$ cat src/rtl/scoreboard_pkg.sv
// rtl/scoreboard_pkg.sv - shared types, constants and BCD helper for the scoreboard formatter
package scoreboard_pkg;

    localparam int MIN_STEPS   = 4;
    localparam int SEC_PER_MIN = 60;
    localparam int CONV_BITS   = 8;

    typedef logic [3:0] bcd_digit_t;

    typedef enum logic [2:0] {
        ST_IDLE,
        ST_SNAP,
        ST_MIN,
        ST_CONV_SEC,
        ST_CONV_BLUE,
        ST_CONV_RED,
        ST_COMMIT
    } state_t;

    // One double-dabble step on {hundreds, tens, ones, binary}: add 3 to any
    // digit >= 5, then shift the whole register left by one.
    function automatic logic [19:0] dabble_step(input logic [19:0] sr);
        logic [19:0] adj;
        adj = sr;
        for (int d = 0; d < 3; d++) begin
            if (adj[8 + 4*d +: 4] >= 4'd5) begin
                adj[8 + 4*d +: 4] = adj[8 + 4*d +: 4] + 4'd3;
            end
        end
        return {adj[18:0], 1'b0};
    endfunction

endpackage

$ cat src/rtl/scoreboard_formatter_if.sv
// rtl/scoreboard_formatter_if.sv - raw game values in, registered BCD display fields out
interface scoreboard_formatter_if;
    import scoreboard_pkg::*;

    logic [7:0]  time_left;
    logic [6:0]  blue_score;
    logic [6:0]  red_score;
    logic        game_over;

    bcd_digit_t  time_min;
    logic [7:0]  time_sec;
    logic [11:0] blue_bcd;
    logic [11:0] red_bcd;
    logic        update;
    logic        busy;
    logic        display_on;

    // Game controller side: drives raw values, consumes digits.
    modport master (
        output time_left, blue_score, red_score, game_over,
        input  time_min, time_sec, blue_bcd, red_bcd, update, busy, display_on
    );

    // Formatter side.
    modport slave (
        input  time_left, blue_score, red_score, game_over,
        output time_min, time_sec, blue_bcd, red_bcd, update, busy, display_on
    );

endinterface

$ cat src/rtl/scoreboard_formatter_bin2bcd_serial.sv
// rtl/scoreboard_formatter_bin2bcd_serial.sv - 8-bit serial double-dabble converter, fixed 9-cycle latency
module bin2bcd_serial
    import scoreboard_pkg::*;
(
    input  logic        clk,
    input  logic        rst,
    input  logic        start,
    input  logic [7:0]  bin,
    output logic [11:0] bcd,
    output logic        done
);

    logic [19:0] sr_q;
    logic [3:0]  step_q;
    logic        run_q;
    logic        done_q;

    // Load on start, run CONV_BITS shift-add-3 steps, then flag done for one cycle.
    always_ff @(posedge clk or posedge rst) begin
        if (rst) begin
            sr_q   <= '0;
            step_q <= '0;
            run_q  <= 1'b0;
            done_q <= 1'b0;
        end else begin
            done_q <= 1'b0;
            if (run_q) begin
                sr_q   <= dabble_step(sr_q);
                step_q <= step_q + 4'd1;
                if (step_q == 4'(CONV_BITS - 1)) begin
                    run_q  <= 1'b0;
                    done_q <= 1'b1;
                end
            end else if (start) begin
                sr_q   <= {12'd0, bin};
                step_q <= '0;
                run_q  <= 1'b1;
            end
        end
    end

    // The result stays in the upper digits until the next start reloads.
    assign bcd  = sr_q[19:8];
    assign done = done_q;

endmodule

$ cat src/rtl/scoreboard_formatter.sv
// rtl/scoreboard_formatter.sv - converts game time and scores to atomically committed BCD fields plus blink gate
module scoreboard_formatter
    import scoreboard_pkg::*;
#(
    parameter int BLINK_CYCLES = 25000000
) (
    input  logic                 clk,
    input  logic                 rst,
    scoreboard_formatter_if.slave sb
);

    localparam int BLINK_W = $clog2(BLINK_CYCLES);

    state_t      state_q, state_d;

    logic [7:0]  snap_time_q;
    logic [6:0]  snap_blue_q;
    logic [6:0]  snap_red_q;
    logic        primed_q;

    logic [7:0]  rem_q;
    logic [2:0]  min_q;
    logic [1:0]  step_q;
    logic        started_q;

    logic [7:0]  stage_sec_q;
    logic [11:0] stage_blue_q;
    logic [11:0] stage_red_q;

    bcd_digit_t  time_min_q;
    logic [7:0]  time_sec_q;
    logic [11:0] blue_bcd_q;
    logic [11:0] red_bcd_q;
    logic        update_q;
    logic        busy_q;

    logic [BLINK_W-1:0] blink_cnt_q;
    logic        display_on_q;

    logic        cvt_start;
    logic [7:0]  cvt_bin;
    logic [11:0] cvt_bcd;
    logic        cvt_done;

    bin2bcd_serial u_bin2bcd (
        .clk   (clk),
        .rst   (rst),
        .start (cvt_start),
        .bin   (cvt_bin),
        .bcd   (cvt_bcd),
        .done  (cvt_done)
    );

    // FSM state register.
    always_ff @(posedge clk or posedge rst) begin
        if (rst) begin
            state_q <= ST_IDLE;
        end else begin
            state_q <= state_d;
        end
    end

    // Next state and converter request; start is issued once on entry to each CONV state.
    always_comb begin
        state_d   = state_q;
        cvt_start = 1'b0;
        cvt_bin   = rem_q;
        case (state_q)
            ST_IDLE: begin
                if (!primed_q
                    || (sb.time_left  != snap_time_q)
                    || (sb.blue_score != snap_blue_q)
                    || (sb.red_score  != snap_red_q)) begin
                    state_d = ST_SNAP;
                end
            end
            ST_SNAP: state_d = ST_MIN;
            ST_MIN: begin
                if (step_q == 2'(MIN_STEPS - 1)) begin
                    state_d = ST_CONV_SEC;
                end
            end
            ST_CONV_SEC: begin
                cvt_bin   = rem_q;
                cvt_start = !started_q;
                if (cvt_done) state_d = ST_CONV_BLUE;
            end
            ST_CONV_BLUE: begin
                cvt_bin   = {1'b0, snap_blue_q};
                cvt_start = !started_q;
                if (cvt_done) state_d = ST_CONV_RED;
            end
            ST_CONV_RED: begin
                cvt_bin   = {1'b0, snap_red_q};
                cvt_start = !started_q;
                if (cvt_done) state_d = ST_COMMIT;
            end
            ST_COMMIT: state_d = ST_IDLE;
            default:   state_d = ST_IDLE;
        endcase
    end

    // Pass datapath: snapshot, fixed-length minutes division, staging, atomic commit.
    always_ff @(posedge clk or posedge rst) begin
        if (rst) begin
            snap_time_q  <= '0;
            snap_blue_q  <= '0;
            snap_red_q   <= '0;
            primed_q     <= 1'b0;
            rem_q        <= '0;
            min_q        <= '0;
            step_q       <= '0;
            started_q    <= 1'b0;
            stage_sec_q  <= '0;
            stage_blue_q <= '0;
            stage_red_q  <= '0;
            time_min_q   <= '0;
            time_sec_q   <= '0;
            blue_bcd_q   <= '0;
            red_bcd_q    <= '0;
            update_q     <= 1'b0;
            busy_q       <= 1'b0;
        end else begin
            update_q <= 1'b0;
            if (cvt_start) started_q <= 1'b1;
            if (cvt_done)  started_q <= 1'b0;
            case (state_q)
                ST_SNAP: begin
                    snap_time_q <= sb.time_left;
                    snap_blue_q <= sb.blue_score;
                    snap_red_q  <= sb.red_score;
                    rem_q       <= sb.time_left;
                    min_q       <= '0;
                    step_q      <= '0;
                    primed_q    <= 1'b1;
                    busy_q      <= 1'b1;
                end
                ST_MIN: begin
                    if (rem_q >= 8'(SEC_PER_MIN)) begin
                        rem_q <= rem_q - 8'(SEC_PER_MIN);
                        min_q <= min_q + 3'd1;
                    end
                    step_q <= step_q + 2'd1;
                end
                ST_CONV_SEC:  if (cvt_done) stage_sec_q  <= cvt_bcd[7:0];
                ST_CONV_BLUE: if (cvt_done) stage_blue_q <= cvt_bcd;
                ST_CONV_RED:  if (cvt_done) stage_red_q  <= cvt_bcd;
                ST_COMMIT: begin
                    time_min_q <= {1'b0, min_q};
                    time_sec_q <= stage_sec_q;
                    blue_bcd_q <= stage_blue_q;
                    red_bcd_q  <= stage_red_q;
                    update_q   <= 1'b1;
                    busy_q     <= 1'b0;
                end
                default: ;
            endcase
        end
    end

    // Game-over blink: free-running half-period counter, display forced on while not over.
    always_ff @(posedge clk or posedge rst) begin
        if (rst) begin
            blink_cnt_q  <= '0;
            display_on_q <= 1'b1;
        end else if (!sb.game_over) begin
            blink_cnt_q  <= '0;
            display_on_q <= 1'b1;
        end else if (blink_cnt_q == BLINK_W'(BLINK_CYCLES - 1)) begin
            blink_cnt_q  <= '0;
            display_on_q <= ~display_on_q;
        end else begin
            blink_cnt_q  <= blink_cnt_q + BLINK_W'(1);
        end
    end

    assign sb.time_min   = time_min_q;
    assign sb.time_sec   = time_sec_q;
    assign sb.blue_bcd   = blue_bcd_q;
    assign sb.red_bcd    = red_bcd_q;
    assign sb.update     = update_q;
    assign sb.busy       = busy_q;
    assign sb.display_on = display_on_q;

endmodule

$ cat src/flat_wrapper.sv
// flat-port wrapper written by rule: the top's interface ports become plain ports
module scoreboard_formatter_flat import scoreboard_pkg::*;
#(
    parameter int BLINK_CYCLES = 25000000
)
  (clk, rst, sb_time_left, sb_blue_score, sb_red_score, sb_game_over, sb_time_min, sb_time_sec, sb_blue_bcd, sb_red_bcd, sb_update, sb_busy, sb_display_on);
  scoreboard_formatter_if sb_i ();
  input  logic clk;
  input  logic rst;
  input wire logic [$bits(sb_i.time_left)-1:0] sb_time_left;
  input wire logic [$bits(sb_i.blue_score)-1:0] sb_blue_score;
  input wire logic [$bits(sb_i.red_score)-1:0] sb_red_score;
  input wire logic [$bits(sb_i.game_over)-1:0] sb_game_over;
  output wire logic [$bits(sb_i.time_min)-1:0] sb_time_min;
  output wire logic [$bits(sb_i.time_sec)-1:0] sb_time_sec;
  output wire logic [$bits(sb_i.blue_bcd)-1:0] sb_blue_bcd;
  output wire logic [$bits(sb_i.red_bcd)-1:0] sb_red_bcd;
  output wire logic [$bits(sb_i.update)-1:0] sb_update;
  output wire logic [$bits(sb_i.busy)-1:0] sb_busy;
  output wire logic [$bits(sb_i.display_on)-1:0] sb_display_on;
  assign sb_i.time_left = sb_time_left;
  assign sb_i.blue_score = sb_blue_score;
  assign sb_i.red_score = sb_red_score;
  assign sb_i.game_over = sb_game_over;
  assign sb_time_min = sb_i.time_min;
  assign sb_time_sec = sb_i.time_sec;
  assign sb_blue_bcd = sb_i.blue_bcd;
  assign sb_red_bcd = sb_i.red_bcd;
  assign sb_update = sb_i.update;
  assign sb_busy = sb_i.busy;
  assign sb_display_on = sb_i.display_on;
  scoreboard_formatter #(.BLINK_CYCLES(BLINK_CYCLES)) u_core (.clk(clk), .rst(rst), .sb(sb_i));
endmodule
$ cat config.mk
export PLATFORM = ihp-sg13g2
export DESIGN_NAME = scoreboard_formatter_flat
export DESIGN_NICKNAME = d
export VERILOG_FILES = /design/src/rtl/scoreboard_pkg.sv /design/src/rtl/scoreboard_formatter_if.sv /design/src/rtl/scoreboard_formatter_bin2bcd_serial.sv /design/src/rtl/scoreboard_formatter.sv /design/src/flat_wrapper.sv
export SDC_FILE = /design/constraint.sdc
export NUM_CORES = 1
export LEC_CHECK = 0
export BUFFER_PORTS_ARGS = -buffer_cell sg13g2_buf_2
export CORE_MARGIN = 30
export CORE_UTILIZATION = 40
export DETAILED_ROUTE_END_ITERATION = 6
export SYNTH_ARGS = -nofsm -noshare
export SYNTH_HDL_FRONTEND = slang
export SYNTH_HIERARCHICAL = 1
export SYNTH_SLANG_ARGS = --single-unit
export TNS_END_PERCENT = 50
$ cat constraint.sdc
create_clock -name clk -period 7.65 [get_ports clk]
set_clock_uncertainty 0.2 [all_clocks]
set_input_delay 0.765 -clock clk [delete_from_list [all_inputs] [get_ports clk]]
set_output_delay 0.765 -clock clk [all_outputs]
set_load 0.01 [all_outputs]
* Yosys cells after proc, flatten, opt, wreduce, memory -nomap -nowiden
Cells that the tools add are included.
** Storage, ports and cells
- Output and inout port bits :: 39
- Register bits :: 161
- Input bits :: 25
** Operators by class
- Mux-type cells :: 33
- Order comparisons :: 4
- Reduce and logical (&&, ||, !) cells :: 16
- $add $sub $neg :: 8
- Bitwise logic cells :: 1
- Eq/ne operators :: 19
** Operators with widths (number)
- $mux W25 :: 2
- $mux W20 :: 2
- $pmux W8 S2 :: 2
- $add A25 B1 Y25 const B :: 1
- $eq A25 B25 Y1 const B :: 1
- $mux W3 :: 7
- $pmux W3 S6 :: 1
- $mux W4 :: 4
- $ne A7 B7 Y1 :: 2
- $ge A4 B3 Y1 const B :: 3
- $mux W1 :: 11
- $eq A3 B3 Y1 const B :: 3
- $add A4 B2 Y4 const B :: 2
- $ge A8 B6 Y1 const B :: 1
- $mux W8 :: 1
- $ne A2 B1 Y1 const B :: 4
- $ne A8 B8 Y1 :: 1
- $reduce_and A2 Y1 :: 4
- $reduce_bool A2 Y1 :: 4
- $sub A8 B6 Y8 const B :: 1
- $eq A3 B2 Y1 const B :: 2
- $ne A2 B2 Y1 const B :: 3
- $pmux W3 S2 :: 1
- $reduce_and A5 Y1 :: 1
- other kinds (14) :: 17

* Logic depth before layout (Yosys ltp)
Gate-level depths: netlist (run 1).
- Word-level depth :: 6
- Depth in mapped cells :: 10
- Mapped depth without buffers :: 7

* Modules after synthesis
The synthesis (run 1) kept the hierarchy.
** By module, submodules not included
- scoreboard_formatter :: area each 10908.1 um2, cells each 478, times used 1
- bin2bcd_serial :: area each 2534.7 um2, cells each 154, times used 1

* Worst setup path before layout (run 1)
Ideal clock, no wire load.
- Path kind :: input -> register
- From :: in sb_blue_score[2]
- To :: reg u_core.state_q[0]
- Data arrival time :: 1.354 ns
- Setup time :: 0.118 ns
- Path slack :: 5.978 ns
- Cell stages on the path :: 5
- Required time :: 7.332 ns
- Cells stage by stage :: xnor2_1 nand4_1 nor4_1 a221oi_1 mux2_1
** Between the ends
- Cells in the longest elaborated chain, start to end :: 5
** Ends and longest elaborated chain
- start: declaration :: RTL line flat_wrapper.sv:11 : input wire logic [$bits(sb_i.blue_score)-1:0] sb_blue_score;
- $ne A7 B7 Y1 :: RTL line scoreboard_formatter.sv:72 : || (sb.blue_score != snap_blue_q)
- $logic_or A1 B1 Y1 :: RTL line scoreboard_formatter.sv:72
- $logic_or A1 B1 Y1 :: RTL line scoreboard_formatter.sv:73 : || (sb.red_score != snap_red_q)) begin
- $ne A2 B1 Y1 (no source line)
- $reduce_and A5 Y1 (no source line)
- end signal: assignment :: RTL line scoreboard_formatter.sv:59 : state_q <= state_d;
- end: declaration :: RTL line scoreboard_formatter.sv:14 : state_t state_q, state_d;
Every way passes these cells.
A chain may end at the register's enable or synchronous reset.

==> run metrics, run 1 <==
FP Rows=48; htree depth=5; TAP cells=0; Core Box Area=33200 um^2; nets=781; worst-case vdd ir drop=2.46 mV; Worst setup SP type=input port; cts hold-fix bufs=0; Reg clk slew, reported paths=0.02 ns; share of post-route cells with drive strength above 1=0.159; Slew Viols, Final=0; count of cell types in the netlist=36; Iteration-0 DRC Markers=205; RSZ-0062 raised after global routing=no; crit-path cells=buf_2 -> inv_1 -> buf_1 -> buf_1 -> buf_1 -> buf_1 -> buf_1; Skew-Pair Late Insertion Delay=0.37 ns; Synth Warn #=5; CP Class=input port to async pin; post-detail-place hpwl=16.7 mm; Post-Syn Area per Cell=21.3 um^2; Mapped Nets=657; synthesized cell area=13400 um^2; commonest non-fill, non-tap cell in the layout=dfrbpq_1; Cell Pwr Density=151 nW/um^2; Pre-Repair DR Iteration Count=4; Area growth syn-to-layout=14.9%; DRC viols=0; area of the multi-input gates=4980 um^2; CTS tree=done; Vias/cell=6.35; Post-CTS Setup Inserts=0; Crit path required time=7.64 ns; routability cong.=0.490; slowest library cell on the worst path=buf_1; Max Buffers Root-to-Sink=3; most frequent cells in the layout=dfrbpq_1, mux2_1, buf_2; period utilization=0.259; crit path DAT=1.98 ns; Post-Syn Instances=632; first-pass GRT wire length=34.8 mm; sequential share of the synthesized area=0.587; Leak=1220 nW; endpoint class of the critical path=async pin; Num CTS Buffers=49; Antenna Nets Post-Route=0; Worst Max-Slew Pin Slew=0.632 ns; endpoints failing setup=0; # resized after CTS=0; Die Wd=243 um; io pins=64; slowest cell delay on critical path=0.25 ns; initial antenna violation count=0; crit path time final=1.98 ns; Root Driver=buf_8; clk sinks=161; die height=243 um; n_diodes=0; pins over their fanout limit=1; IO buf count=62; cell count after placement=705; area of the die=59200 um^2; largest net degree at the start of global routing=17; Critical Path Fanout Max=8; Fin Setup TNS=0 ns; register area=7890 um^2; final cell count without fillers=755; FF+latch count, synth=161; routed len/inst=29.3 um; failing checks=max-fanout violations; Highest Clock Rate=504 MHz; DRT Wirelength=22.1 mm; Max Cap Viol=0; Primary FF master, synth=dfrbpq_1; via count=4794; Hold Vio Cnt, Final=0; HP Class=flop to flop; vias in the first global route=5110; Tot GR Track Use=0.0508; status=complete, but fails checks; Starting Density=0.405; Rel. slew slack=0.748; grt ovf=0; Fill cells=1875; cell mode on critical path=buf_1
==> worst paths after layout <==
| kind | startpoint | endpoint | slack, ns | cells after the start |
|---|---|---|---|---|
| worst min register to register | u_core/primed_q$_DFFE_PP0P_ | u_core/primed_q$_DFFE_PP0P_ | 0.08 | 1 |
| worst min-delay path | u_core/primed_q$_DFFE_PP0P_ | u_core/primed_q$_DFFE_PP0P_ | 0.08 | 1 |
| worst max-delay path | rst | u_core/stage_sec_q[0]$_DFFE_PP0P_ | 5.67 | 7 |
| min in group asynchronous | rst | u_core/u_bin2bcd/run_q$_DFF_PP0_ | 0.50 | 2 |
| worst max register to register | u_core/state_q[1]$_DFFE_PP0P_ | u_core/rem_q[0]$_DFFE_PP0P_ | 5.81 | 7 |
| max in group clk | u_core/state_q[1]$_DFFE_PP0P_ | u_core/rem_q[0]$_DFFE_PP0P_ | 5.81 | 7 |
==> worst max-delay path, delay by kind of cell <==
family	cells	cell delay, ns
buffers and inverters	7	1.20
==> cell type report <==
| type | instances | share of cell area |
|---|---|---|
| Clock buffer | 49 | 0.0973 |
| Clock inverter | 1 | 0.000352 |
| Inverter | 16 | 0.00658 |
| Multi-Input combinational cell | 409 | 0.322 |
| Sequential cell | 161 | 0.510 |
| Tie cell | 1 | 0.000470 |
| Timing Repair Buffer | 118 | 0.0627 |
==> routing by layer <==
metal | routed length [um] | track usage
Metal2 | 12100 | 0.127
Metal5 | 0 | 0
Metal3 | 9740 | 0.0807
Metal4 | 339 | 0.000222
==> Yosys cell counts, types with 4 or more instances <==
master	n	area, um^2
dfrbpq_1	161	7890
mux2_1	100	1810
o21ai_1	38	345
nand2_1	32	232
and2_1	31	281
xnor2_1	31	450
a21oi_1	26	236
nor2_1	26	189
buf_1	22	160
nand3_1	21	191
xor2_1	20	290
buf_2	15	136
inv_1	14	76.2
nand4_1	14	152
nor2b_1	14	127
nand2b_1	10	90.7
a21o_1	8	102
a221oi_1	5	72.6
and3_1	5	63.5
or2_1	5	45.4
buf_4	4	58.1
nor2_2	4	43.5
nor4_1	4	43.5
==> cell families (layout without fill, tap and decap cells) <==
kind of cell / count (synthesis) / count (layout) / synth area share
buf+inv: 61 / 184 / 0.0425
xor+xnor: 51 / 51 / 0.0551
flops: 161 / 161 / 0.587
simple gates: 179 / 179 / 0.122
mux: 100 / 100 / 0.135
compound gates: 79 / 79 / 0.0578
other cells: 1 / 1 / 0.000540
==> stage by stage <==
stage | setup WS, ns | utilization | power, W | cell area (um^2) | hold slack, ns
after floorplan | 4.17 | - | 0.00140 | 13400 | 0.0565
after global placement | 5.33 | 0.420 | 0.00145 | 13900 | 0.0646
after detailed placement | 5.26 | 0.420 | 0.00146 | 13900 | 0.0799
after CTS | 5.64 | 0.466 | 0.00235 | 15500 | 0.0824
after global routing | 5.56 | 0.466 | 0.00241 | 15500 | 0.0997
final | 5.67 | 0.466 | 0.00233 | 15500 | 0.0820
==> registers in the layout (all words and copies together), names as in the netlist, 3 cells and up <==
register	cells
u_core/stage_red_q	12
u_core/snap_red_q	7
u_core/snap_time_q	8
u_core/state_q	3
u_core/stage_blue_q	12
u_core/u_bin2bcd/step_q	4
u_core/sb.red_bcd	12
u_core/min_q	3
u_core/u_bin2bcd/sr_q	20
u_core/sb.blue_bcd	12
u_core/stage_sec_q	8
u_core/sb.time_sec	8
u_core/blink_cnt_q	25
u_core/snap_blue_q	7
u_core/rem_q	8
u_core/sb.time_min	3
==> power breakdown <==
group | internal [W] | switching, W
sequential | 0.00125 | 0.0000456
combinational | 0.0000831 | 0.0000660
clock | 0.000620 | 0.000267
total | 0.00195 | 0.000378
Note: power is estimated with default switching activity, not from simulation.
==> run 2: changes to the inputs <==
Clock period 7.65 ns to 2 ns, I/O delays scaled along.
==> run metrics, run 2 (same netlist as run 1, synthesis figures left out) <==
cell mode on critical path=nor2_1 (was buf_1); Crit path required time=2.04 ns (was 7.64 ns); Fin Setup TNS=0 ns (unchanged); most frequent cells in the layout=dfrbpq_1, mux2_1, buf_2 (unchanged); DRC viols=0 (unchanged); CTS tree=done (unchanged); Root Driver=buf_8 (unchanged); DRT Wirelength=22.5 mm (was 22.1 mm); initial antenna violation count=0 (unchanged); Rel. slew slack=0.857 (was 0.748); largest register by flop count=u_core/blink_cnt_q (unchanged); register area=7890 um^2 (unchanged); vias in the first global route=5285 (was 5110); Core Box Area=33200 um^2 (unchanged); Num CTS Buffers=49 (unchanged); largest net degree at the start of global routing=17 (unchanged); final cell count without fillers=793 (was 755); slowest cell delay on critical path=0.19 ns (was 0.25 ns); area of the die=59200 um^2 (unchanged); htree depth=5 (unchanged); Bufs and invs on worst path=3 (was 7); n_diodes=0 (unchanged); failing checks=max-fanout violations (unchanged); Leak=1200 nW (was 1220 nW); post-detail-place hpwl=16.7 mm (about the same); Metal4 WL post-DR=354 um (was 339 um); Hold Vio Cnt, Final=0 (unchanged); Metal4 usage=0.000148 (was 0.000222); routed len/inst=28.3 um (was 29.3 um); Antenna Nets Post-Route=0 (unchanged); crit path time final=1.66 ns; cell count after placement=719 (was 705); Slew Viols, Final=0 (unchanged); via count=4968 (was 4794); IO buf count=62 (unchanged); clk sinks=161 (unchanged); Highest Clock Rate=601 MHz; TAP cells=0 (unchanged); CP Class=flop to flop (was input port to async pin); # resized after CTS=0 (unchanged); Fill cells=1821 (was 1875); Critical Path Fanout Max=8 (unchanged); period utilization=0.832; nets=819 (was 781); final setup margin=0.337 ns (was 5.67 ns); share of post-route cells with drive strength above 1=0.160 (was 0.159); RSZ-0062 raised after global routing=no (unchanged); worst-case vdd ir drop=5.16 mV (was 2.46 mV); status=complete, but fails checks (unchanged); die height=243 um (unchanged); global route hottest layer=Metal2 (unchanged); Pre-Repair DR Iteration Count=4 (unchanged); Area growth syn-to-layout=18.9% (was 14.9%); routed wl Metal3=9.95 mm (was 9.74 mm); Iteration-0 DRC Markers=196 (was 205); crit path DAT=1.70 ns (was 1.98 ns); FP Rows=48 (unchanged); endpoints failing setup=0 (unchanged); slowest library cell on the worst path=dfrbpq_1 (was buf_1); number of flip-flops in the largest register=25 (unchanged); DP Worst Slack=0.350 ns (was 5.26 ns); Metal3 Use GR=0.0820 (was 0.0807); Skew-Pair Late Insertion Delay=0.37 ns (about the same); endpoint class of the critical path=flop (was async pin); critical path's top delay family=simple AND/OR/NAND/NOR gates (was buffers and inverters); io pins=64 (unchanged); Tot GR Track Use=0.0513 (was 0.0508); Reg clk slew, reported paths=0.03 ns (was 0.02 ns); grt ovf=0 (unchanged); crit-path cells=buf_1 -> nand2b_1 -> nor2_1 -> nor2_1 -> nor2_1 -> inv_2 -> buf_1 -> a21oi_1 -> o21ai_1 (was buf_2 -> inv_1 -> buf_1 -> buf_1 -> buf_1 -> buf_1 -> buf_1); GR Metal2 Demand/Resource=0.128 (was 0.127); pins over their fanout limit=1 (unchanged); Vias/cell=6.26 (was 6.35); Cell Pwr Density=562 nW/um^2 (was 151 nW/um^2); DRT Metal2 WL=12.1 mm (about the same); design area=16000 um^2 (was 15500 um^2); commonest non-fill, non-tap cell in the layout=dfrbpq_1 (unchanged); Max Cap Viol=0 (unchanged); Die Wd=243 um (unchanged); Regs by FF count=u_core/blink_cnt_q x25, u_core/u_bin2bcd/sr_q x20 (unchanged); Hold WS=0.0860 ns (was 0.0820 ns); Max Buffers Root-to-Sink=3 (unchanged); first-pass GRT wire length=35.4 mm (was 34.8 mm); area of the multi-input gates=4980 um^2 (unchanged); Worst Max-Slew Pin Slew=0.358 ns (was 0.632 ns); Starting Density=0.405 (unchanged); HP Class=flop to flop (unchanged); Post-DP Area=14100 um^2 (was 13900 um^2); Worst setup SP type=flop (was input port); routability cong.=0.496 (was 0.490)
[run 2: changes by cell type in the layout (fill, tap and decap cells not counted), sizes merged]
cell / before / now
buf: 167 / 181
dlygate4sd3: 0 / 24
[run 2: power breakdown]
group / internal [W] / switching, W / total, W
Combinational: 0.000345 / 0.000258 / 0.000603
Sequential: 0.00479 / 0.000177 / 0.00496
Clock: 0.00237 / 0.00104 / 0.00341
[run 2: per-layer routing]
metal	vias up	share of wire
Metal2	2270	0.54
Metal4	5	0.016
Metal3	68	0.44
Metal1	2625	-
Metal5	-	0.0011
[run 2: layout make-up]
cell class                 count  area share
clock buffer                  49      0.0941
clock inverter                 1    0.000341
inverter                      16     0.00647
multi-input combinational    409       0.311
sequential                   161       0.493
tie                            1    0.000454
timing repair buffer         156      0.0938
[run 2: repair_timing]
item,4_1_cts,5_1_grt
setup buffers,0,0
hold buffers,24,0
hold endpoints to repair,48,0
[run 2: final timing paths]
kind                                                   startpoint                                    to  slack [ns]  cells after the start
max                                 u_core/state_q[1]$_DFFE_PP0P_  u_core/u_bin2bcd/sr_q[2]$_DFFE_PP0P_        0.34                      9
min                        u_core/u_bin2bcd/step_q[3]$_DFFE_PP0P_       u_core/u_bin2bcd/done$_DFF_PP0_        0.09                      1
max reg2reg                         u_core/state_q[1]$_DFFE_PP0P_  u_core/u_bin2bcd/sr_q[2]$_DFFE_PP0P_        0.34                      9
min reg2reg                u_core/u_bin2bcd/step_q[3]$_DFFE_PP0P_       u_core/u_bin2bcd/done$_DFF_PP0_        0.09                      1
max in group asynchronous                                     rst     u_core/sb.red_bcd[11]$_DFFE_PP0P_        0.69                      6
min in group asynchronous                                     rst  u_core/u_bin2bcd/sr_q[8]$_DFFE_PP0P_        0.39                      3
[run 2: stage by stage]
| stage | util | total power, W |
|---|---|---|
| global placement | 0.424 | 0.00556 |
| CTS | 0.482 | 0.00904 |
| finish | 0.482 | 0.00897 |
| global route | 0.482 | 0.00927 |
| floorplan | - | 0.00533 |
| detailed placement | 0.424 | 0.00559 |
==> run 3: changes to the inputs <==
Clock period 2 ns to 1.35 ns, I/O delays scaled along.
==> run metrics, run 3 (same netlist as run 1, synthesis figures left out) <==
status=complete, but fails checks (unchanged); failing checks=max-fanout violations (unchanged); largest register by flop count=u_core/blink_cnt_q (unchanged); Bufs and invs on worst path=2 (was 3); Rel. slew slack=0.906 (was 0.857); Hold WS=0.0845 ns (was 0.0860 ns); die height=243 um (unchanged); endpoint class of the critical path=flop (unchanged); area of the multi-input gates=5060 um^2 (was 4980 um^2); Skew-Pair Late Insertion Delay=0.37 ns (about the same); Max Buffers Root-to-Sink=3 (unchanged); commonest non-fill, non-tap cell in the layout=dfrbpq_1 (unchanged); CTS tree=done (unchanged); io pins=64 (unchanged); grt ovf=0 (unchanged); HP Class=flop to flop (unchanged); Leak=1160 nW (was 1200 nW); Die Wd=243 um (unchanged); Max Cap Viol=0 (unchanged); vias in the first global route=5444 (was 5285); endpoints failing setup=0 (unchanged); nets=870 (was 819); clock share of power=0.380 (about the same); FP Rows=48 (unchanged); Regs by FF count=u_core/blink_cnt_q x25, u_core/u_bin2bcd/sr_q x20 (unchanged); NetSw=0.00221 W (was 0.00147 W); Critical Path Fanout Max=5 (was 8); Area growth syn-to-layout=24.4% (was 18.9%); slowest cell delay on critical path=0.19 ns (about the same); routed len/inst=27.6 um (was 28.3 um); Antenna Nets Post-Route=0 (unchanged); TAP cells=0 (unchanged); DRC viols=0 (unchanged); Iteration-0 DRC Markers=213 (was 196); CP Class=flop to flop (unchanged); n_diodes=0 (unchanged); Tot GR Track Use=0.0531 (was 0.0513); pins over their fanout limit=1 (unchanged); DRT Wirelength=23.3 mm (was 22.5 mm); IO buf count=62 (unchanged); crit path time final=1.35 ns (was 1.66 ns); worst-case vdd ir drop=16.6 mV (was 5.16 mV); Highest Clock Rate=742 MHz (was 601 MHz); Worst setup SP type=flop (unchanged); Util after Layout=0.504 (was 0.482); Reg clk slew, reported paths=0.03 ns (about the same); Hold Vio Cnt, Final=0 (unchanged); first-pass GRT wire length=36.8 mm (was 35.4 mm); Vias/cell=6.04 (was 6.26); Fill cells=1784 (was 1821); largest net degree at the start of global routing=17 (unchanged); Post-DP Area=14500 um^2 (was 14100 um^2); RSZ-0062 raised after global routing=yes (was no); clk sinks=161 (unchanged); routability cong.=0.494 (was 0.496); via count=5094 (was 4968); Internal=0.0111 W (was 0.00750 W); area of the die=59200 um^2 (unchanged); Num CTS Buffers=49 (unchanged); Starting Density=0.405 (unchanged); Pre-Repair DR Iteration Count=4 (unchanged); Slew Viols, Final=0 (unchanged); htree depth=5 (unchanged); Worst Max-Slew Pin Slew=0.237 ns (was 0.358 ns); slowest library cell on the worst path=dfrbpq_2 (was dfrbpq_1); critical path's top delay family=simple AND/OR/NAND/NOR gates (unchanged); crit path DAT=1.40 ns (was 1.70 ns); logic gate share of total power=0.070 (was 0.067); most frequent cells in the layout=dfrbpq_1, mux2_1, buf_1 (was dfrbpq_1, mux2_1, buf_2); Cell Pwr Density=799 nW/um^2 (was 562 nW/um^2); number of flip-flops in the largest register=25 (unchanged); crit-path cells=nand4_1 -> nor4_2 -> buf_2 -> buf_8 -> nand3_1 -> xnor2_1 -> and2_1 (was buf_1 -> nand2b_1 -> nor2_1 -> nor2_1 -> nor2_1 -> inv_2 -> buf_1 -> a21oi_1 -> o21ai_1); Core Box Area=33200 um^2 (unchanged); post-detail-place hpwl=17.4 mm (was 16.7 mm); period utilization=0.998 (was 0.832); sequential share of power=0.550 (was 0.553); share of post-route cells with drive strength above 1=0.220 (was 0.160); register area=7910 um^2 (was 7890 um^2); Root Driver=buf_8 (unchanged); Sw Share=0.165 (was 0.164); design area=16700 um^2 (was 16000 um^2); Crit path required time=1.40 ns (was 2.04 ns); initial antenna violation count=0 (unchanged)
## run 3: layer usage
metal / routed length (um) / global-route usage / vias up
Metal1: - / - / 2734
Metal2: 13100 / 0.134 / 2312
Metal3: 10000 / 0.0841 / 46
Metal4: 198 / 0 / 2
Metal5: 8 / 0 / -
## run 3: timing repair
action	4_1_cts	5_1_grt
resized for setup	7	32
hold buffers	24	0
pin swaps	4	28
hold endpoints to repair	88	0
gates cloned	0	0
setup buffers	4	12
endpoints found under the setup margin	19	57
## run 3: path summary, 6_finish.rpt
path	start	end	slack [ns]	depth (start not counted)
setup / recovery	u_core/blink_cnt_q[3]$_DFF_PP0_	u_core/blink_cnt_q[17]$_DFF_PP0_	0.003	7
hold / removal	u_core/u_bin2bcd/step_q[3]$_DFFE_PP0P_	u_core/u_bin2bcd/done$_DFF_PP0_	0.08	1
setup reg to reg	u_core/blink_cnt_q[3]$_DFF_PP0_	u_core/blink_cnt_q[17]$_DFF_PP0_	0.003	7
hold reg to reg	u_core/u_bin2bcd/step_q[3]$_DFFE_PP0P_	u_core/u_bin2bcd/done$_DFF_PP0_	0.08	1
max in group asynchronous	rst	u_core/snap_red_q[4]$_DFFE_PP0P_	0.32	5
min in group asynchronous	rst	u_core/u_bin2bcd/step_q[1]$_DFFE_PP0P_	0.25	3
## run 3: worst reg2reg max path: cells and delay by family, from the launching register on
kind / cells / stage delay, ns
AND/OR/NAND/NOR: 4 / 0.53
XOR/XNOR: 1 / 0.09
buffers and inverters: 2 / 0.23
flip-flops: 1 / 0.19
## run 3: power by group through the flow
stage               combinational [W]  clock, W  sequential (W)
global placement             0.000879         0         0.00739
floorplan                    0.000542         0         0.00735
CTS                          0.000956   0.00513         0.00735
finish                       0.000941   0.00507         0.00734
detailed placement           0.000907         0         0.00740
global route                  0.00105   0.00536         0.00741
## run 3: final cells by class
class / count / area share
inverters: 16 / 0.00673
tie cells: 1 / 0.000434
multi-input cells: 409 / 0.303
flip-flops and latches: 161 / 0.473
clock buffers: 49 / 0.0900
clock inverters: 1 / 0.000326
repair buffers: 207 / 0.127
## run 3: metrics by stage
stage | setup TNS (ns) | setup WS [ns] | cells | total power (W)
6_report | 0 | 0.00311 | 844 | 0.0134
5_1_grt | -0.871 | -0.0879 | 844 | 0.0138
4_1_cts | -0.0161 | -0.00993 | 832 | 0.0134
3_5_place_dp | -0.544 | -0.122 | 754 | 0.00831
3_3_place_gp | -0.222 | -0.0996 | 754 | 0.00826
2_1_floorplan | -0.149 | -0.0496 | 632 | 0.00789
